`src/rtl/list_writer.sv`:
```
// -----------------------------------------------------------------------------
// list_writer
//
// Builds a singly linked list of 32-bit values in a dual-port RAM, one
// two-word node per accepted element:
//    mem[addr]   = value
//    mem[addr+1] = next node address, 0 terminates the list
// Nodes are allocated back to back starting at BASE_ADDR. The list-summing
// data path later walks this layout starting from `head`.
//
// Parameters
//    ADDR_W     RAM address width (RAM holds 2^ADDR_W words)
//    BASE_ADDR  address of the first node, nonzero and <= 2^ADDR_W-2
//
// Ports
//    clk        clock, rising edge
//    rst        synchronous active-high reset
//    start      begin a new list (honoured only while idle)
//    in_valid   in_data / in_last valid
//    in_ready   writer can accept an element
//    in_data    element value
//    in_last    element is the list tail
//    we         RAM write enable
//    waddr      RAM write address (0 when we=0)
//    wdata      RAM write data    (0 when we=0)
//    head       address of the first node, zero-extended to 32 bits
//    busy       high whenever the FSM is not idle
//    done       one-cycle pulse once the list is terminated
//    overflow   sticky: list truncated because no room for another node
// -----------------------------------------------------------------------------
module list_writer #(
   parameter int ADDR_W    = 8,
   parameter int BASE_ADDR = 2
) (
   input  logic              clk,
   input  logic              rst,
   input  logic              start,
   input  logic              in_valid,
   output logic              in_ready,
   input  logic [31:0]       in_data,
   input  logic              in_last,
   output logic              we,
   output logic [ADDR_W-1:0] waddr,
   output logic [31:0]       wdata,
   output logic [31:0]       head,
   output logic              busy,
   output logic              done,
   output logic              overflow
);

   localparam logic [2:0] S_IDLE    = 3'd0;
   localparam logic [2:0] S_ACCEPT  = 3'd1;
   localparam logic [2:0] S_WR_VAL  = 3'd2;
   localparam logic [2:0] S_WR_NEXT = 3'd3;
   localparam logic [2:0] S_DONE    = 3'd4;

   localparam logic [ADDR_W-1:0] BASE     = ADDR_W'(BASE_ADDR);
   // Highest RAM address, held one bit wider so the room check cannot wrap.
   localparam logic [ADDR_W:0]   MAX_ADDR = {1'b0, {ADDR_W{1'b1}}};

   logic [2:0]        state_q, state_d;
   logic [ADDR_W-1:0] ptr_q,   ptr_d;
   logic [ADDR_W-1:0] head_q,  head_d;
   logic [31:0]       data_q,  data_d;
   logic              last_q,  last_d;
   logic              ovf_q,   ovf_d;

   logic [ADDR_W-1:0] ptr_p1, ptr_p2;
   logic [ADDR_W:0]   ptr_p3;
   logic              no_room;

   assign ptr_p1 = ptr_q + ADDR_W'(1);
   assign ptr_p2 = ptr_q + ADDR_W'(2);
   assign ptr_p3 = {1'b0, ptr_q} + (ADDR_W+1)'(3);
   // The next node would need ptr+2 and ptr+3; refuse it if ptr+3 is beyond
   // the top of the RAM so the allocator never wraps back to address 0.
   assign no_room = (ptr_p3 > MAX_ADDR);

   // ---------------------------------------------------------------------
   // Next-state logic
   // ---------------------------------------------------------------------
   always_comb begin
      state_d = state_q;
      ptr_d   = ptr_q;
      head_d  = head_q;
      data_d  = data_q;
      last_d  = last_q;
      ovf_d   = ovf_q;
      case (state_q)
         S_IDLE: begin
            if (start) begin
               state_d = S_ACCEPT;
               ptr_d   = BASE;
               head_d  = BASE;
               ovf_d   = 1'b0;
            end
         end
         S_ACCEPT: begin
            if (in_valid) begin
               data_d  = in_data;
               last_d  = in_last;
               state_d = S_WR_VAL;
            end
         end
         S_WR_VAL: begin
            state_d = S_WR_NEXT;
         end
         S_WR_NEXT: begin
            if (last_q) begin
               state_d = S_DONE;
            end else if (no_room) begin
               ovf_d   = 1'b1;
               state_d = S_DONE;
            end else begin
               ptr_d   = ptr_p2;
               state_d = S_ACCEPT;
            end
         end
         S_DONE: begin
            state_d = S_IDLE;
         end
         default: begin
            state_d = S_IDLE;
         end
      endcase
   end

   // ---------------------------------------------------------------------
   // State registers
   // ---------------------------------------------------------------------
   always_ff @(posedge clk) begin
      if (rst) begin
         state_q <= S_IDLE;
         ptr_q   <= '0;
         head_q  <= '0;
         data_q  <= '0;
         last_q  <= 1'b0;
         ovf_q   <= 1'b0;
      end else begin
         state_q <= state_d;
         ptr_q   <= ptr_d;
         head_q  <= head_d;
         data_q  <= data_d;
         last_q  <= last_d;
         ovf_q   <= ovf_d;
      end
   end

   // ---------------------------------------------------------------------
   // Moore outputs
   // ---------------------------------------------------------------------
   always_comb begin
      in_ready = 1'b0;
      we       = 1'b0;
      waddr    = '0;
      wdata    = '0;
      done     = 1'b0;
      case (state_q)
         S_ACCEPT: begin
            in_ready = 1'b1;
         end
         S_WR_VAL: begin
            we    = 1'b1;
            waddr = ptr_q;
            wdata = data_q;
         end
         S_WR_NEXT: begin
            we    = 1'b1;
            waddr = ptr_p1;
            // Tail or truncated list gets the 0 terminator; otherwise link
            // to the node that will be allocated right after this one.
            if (!last_q && !no_room) begin
               wdata = 32'(ptr_p2);
            end
         end
         S_DONE: begin
            done = 1'b1;
         end
         default: begin
         end
      endcase
   end

   assign busy     = (state_q != S_IDLE);
   assign head     = 32'(head_q);
   assign overflow = ovf_q;

endmodule

```
`config.mk`:
```
export PLATFORM = ihp-sg13g2
export DESIGN_NAME = list_writer
export DESIGN_NICKNAME = d
export VERILOG_FILES = /design/src/rtl/list_writer.sv
export SDC_FILE = /design/constraint.sdc
export NUM_CORES = 1
export LEC_CHECK = 0
export ABC_AREA = 1
export BUFFER_PORTS_ARGS = -buffer_cell sg13g2_buf_1
export CAP_MARGIN = 25
export CORE_MARGIN = 20
export CORE_UTILIZATION = 45
export DETAILED_ROUTE_END_ITERATION = 6
export GPL_TIMING_DRIVEN = 1
export PLACE_DENSITY = 0.78
export SLEW_MARGIN = 0
export SYNTH_ARGS = -nofsm -noshare
export SYNTH_HDL_FRONTEND = slang
export SYNTH_SLANG_ARGS = --single-unit
```
`constraint.sdc`:
```
create_clock -name clk -period 1.1 [get_ports clk]
set_input_delay 0.22 -clock clk [delete_from_list [all_inputs] [get_ports clk]]
set_output_delay 0.22 -clock clk [all_outputs]
set_load 0.01 [all_outputs]
```
==> reports/summary.txt <==
Critical Path Most Common Cell -> nor2_2
GP Congestion -> 0.570
Skew-Pair Late Insertion Delay -> 0.23 ns
WP buf/inv -> 4
Power Density -> 592 mW/mm²
area leader, netlist -> dfrbpq_1
RR Startpoint -> state_q[1]
static leakage -> 225 nW
Max-cap violations -> 0
Pwr Total -> 3.64 mW
Hold EP -> data_q[12]
CTS Buffer Depth -> 2
placed cell area -> 0.00565 mm²
Syn Std Cell Area -> 0.00445 mm²
crit end category -> output port
Slew HR -> 93.9%
worst setup path startpoint -> state_q[1]
synth top area cells -> dfrbpq_1, o21ai_1, a21oi_1
vias -> 2355
Final setup viols -> 41
worst r2r dst -> ptr_q[3]
die height -> 139 µm
DRC violation count after routing -> 0
total grt overflow -> 0
layout overhead on the synthesized area -> 38.2%
DRT iter0 DRCs -> 128
Main synth FF type -> dfrbpq_1
area of the core -> 0.00934 mm²
Clk pin slew, worst setup/hold paths -> 0.05 ns
Synth cell types -> 24
Hold WS -> 0.184 ns
failing checks -> setup timing
hold path depth -> 3
reg2reg path depth -> 10
Worst Path Arrival -> 1.16 ns
DR pass1 iterations -> 4
IR drop worst, VDD -> 7.01 mV
Rows -> 25
clock skew -> 0.00497 ns
fmax -> 0.724 GHz
vias in the first global route -> 2423
HP Class -> input port to flip-flop
Finished Cell Area -> 0.00615 mm²
vias per cell -> 4.52
total routed wirelength -> 10500 µm
IO Count -> 114
nets -> 553
Largest stage delay, worst path -> 0.21 ns
Fillers -> 518
GRT Metal3 Usage -> 11.2%
CTS Hold Buffers Added -> 0
WL/cell -> 20.1 µm
min-delay src -> in_data[12]
# Taps -> 0
CTS tree -> done
largest net degree at the start of global routing -> 9
Final Worst Setup Slack -> -0.281 ns
Fin. Hold Viols -> 0
post-synthesis register bit count -> 45
Crit-path slowest cell -> dfrbpq_2
worst path cell trace -> inv_4, nor2_2, inv_4, nor2_2, buf_2, nand2_2, nor2_2, nand2_1, o21ai_1, buf_2
pre-CTS WS -> -0.0493 ns
Critical Path Fanout Max -> 4
initial antenna violation count -> 0
Top delay family on crit path -> simple AND/OR/NAND/NOR gates
final core utilization -> 65.9%
dpl hpwl -> 8460 µm
register-to-register setup slack -> 0.02 ns
routing usage on Metal4 -> 0%
Syn Inst Count -> 329
CTS H-tree lvls -> 3
pins over their fanout limit -> 0
Routed Antenna Nets -> 0
GR peak layer -> Metal2
root buf cell -> buf_4
Slew Limit Fails -> 0
first-pass GRT wire length -> 15700 µm
count leader, synth -> nor2_1
Setup CP Type -> flip-flop to output port
clk sinks -> 45
number of CTS-inserted buffers -> 9
Tmin final -> 1.38 ns
Synth top area share -> 49.5%
all-layer global routing usage -> 7.34%
die width -> 139 µm
IO buf count -> 82
final period utilization -> 126%
Synth Area per Inst -> 13.5 µm²
Seq/Total Area, Yosys -> 49.5%
status -> finished, violations left
share of cells above drive strength 1 -> 19.4%
CP Launch Type -> flip-flop
Initial Util -> 47.7%
Synth warnings -> 1
diodes inserted -> 0
CP required -> 0.88 ns
RSZ-0062 raised after global routing -> yes
die footprint -> 0.0195 mm²
Metal2 GRT Util -> 19.2%
synth cell count leaders -> nor2_1, dfrbpq_1, inv_1
Least-Margin Pin Slew -> 0.153 ns
-- registers in the layout, indices dropped and copies added (netlist names) --
| register | count |
|---|---|
| data_q | 32 |
| ptr_q | 7 |
| overflow | 1 |
| last_q | 1 |
| state_q | 3 |
| head_q | 1 |
-- layer usage --
layer,routed length (µm),vias up
Metal1,-,1339
Metal2,5960,984
Metal3,4370,32
Metal4,153,0
Metal5,0,-
-- worst register-to-register path: stages (launching register included) --
cell and delay (ns):
dfrbpq_2 0.21, inv_4 0.03, nor2_2 0.10, inv_4 0.05
nor2_2 0.08, buf_2 0.12, nand3b_1 0.11, buf_1 0.09
buf_1 0.06, nand2_1 0.04, nor2b_1 0.08
-- metrics by stage --
step / TNS, ns / instances
global placement: -0.00694 / 489
finish: -5.71 / 521
floorplan: 0 / 403
detailed placement: -0.124 / 489
CTS: -7.82 / 518
global route: -9.77 / 521
-- worst max path at each step --
stage	endpoint	slack [ns]	cells after the start
final	wdata[6]	-0.28	10
after CTS	wdata[7]	-0.26	10
after floorplan	wdata[7]	0.003	9
after global placement	wdata[6]	-0.007	10
after detailed placement	wdata[6]	-0.05	10
after global routing	wdata[5]	-0.40	9
-- layout by cell type, fill, tap and decap left out, drive strengths merged --
master,instances
a21oi,39
and3,1
buf,162
dfrbpq,45
inv,52
nand2,31
nand2b,2
nand3,11
nand3b,1
nor2,49
nor2b,5
nor3,3
o21ai,42
or2,1
tiehi,45
tielo,31
xor2,1
-- final cells by class --
type | instances | area (µm²) | area share, %
Clock inverter | 3 | 16.3 | 0.265
Sequential cell | 45 | 2210 | 35.9
Timing Repair Buffer | 149 | 1290 | 20.9
Tie cell | 76 | 552 | 8.96
Clock buffer | 13 | 160 | 2.59
Multi-Input combinational cell | 186 | 1640 | 26.7
Inverter | 49 | 287 | 4.66
-- what timing repair did --
| action | 4_1_cts | 5_1_grt |
|---|---|---|
| endpoints found under the setup margin | 41 | 85 |
| gates cloned | 0 | 0 |
| setup buffers | 15 | 8 |
| resized for setup | 15 | 55 |
| pin swaps | 2 | 7 |
-- kinds of logic (layout without fill, tap and decap cells) --
kind of cell           count (synthesis)  count (layout)  share of synthesized area [%]
AND/OR/NAND/NOR                      104             104                           18.7
XOR/XNOR                               1               1                          0.326
other                                  2              76                          0.326
flip-flops                            45              45                           49.5
buffers and inverters                 96             214                           14.7
AO/OA/AOI/OAI                         81              81                           16.5
-- power by group --
group	switching, mW	internal (mW)	total, mW
sequential	0.0318	2.38	2.41
clock	0.374	0.350	0.724
combinational	0.307	0.202	0.510
Power figures use the tool's default switching activity.
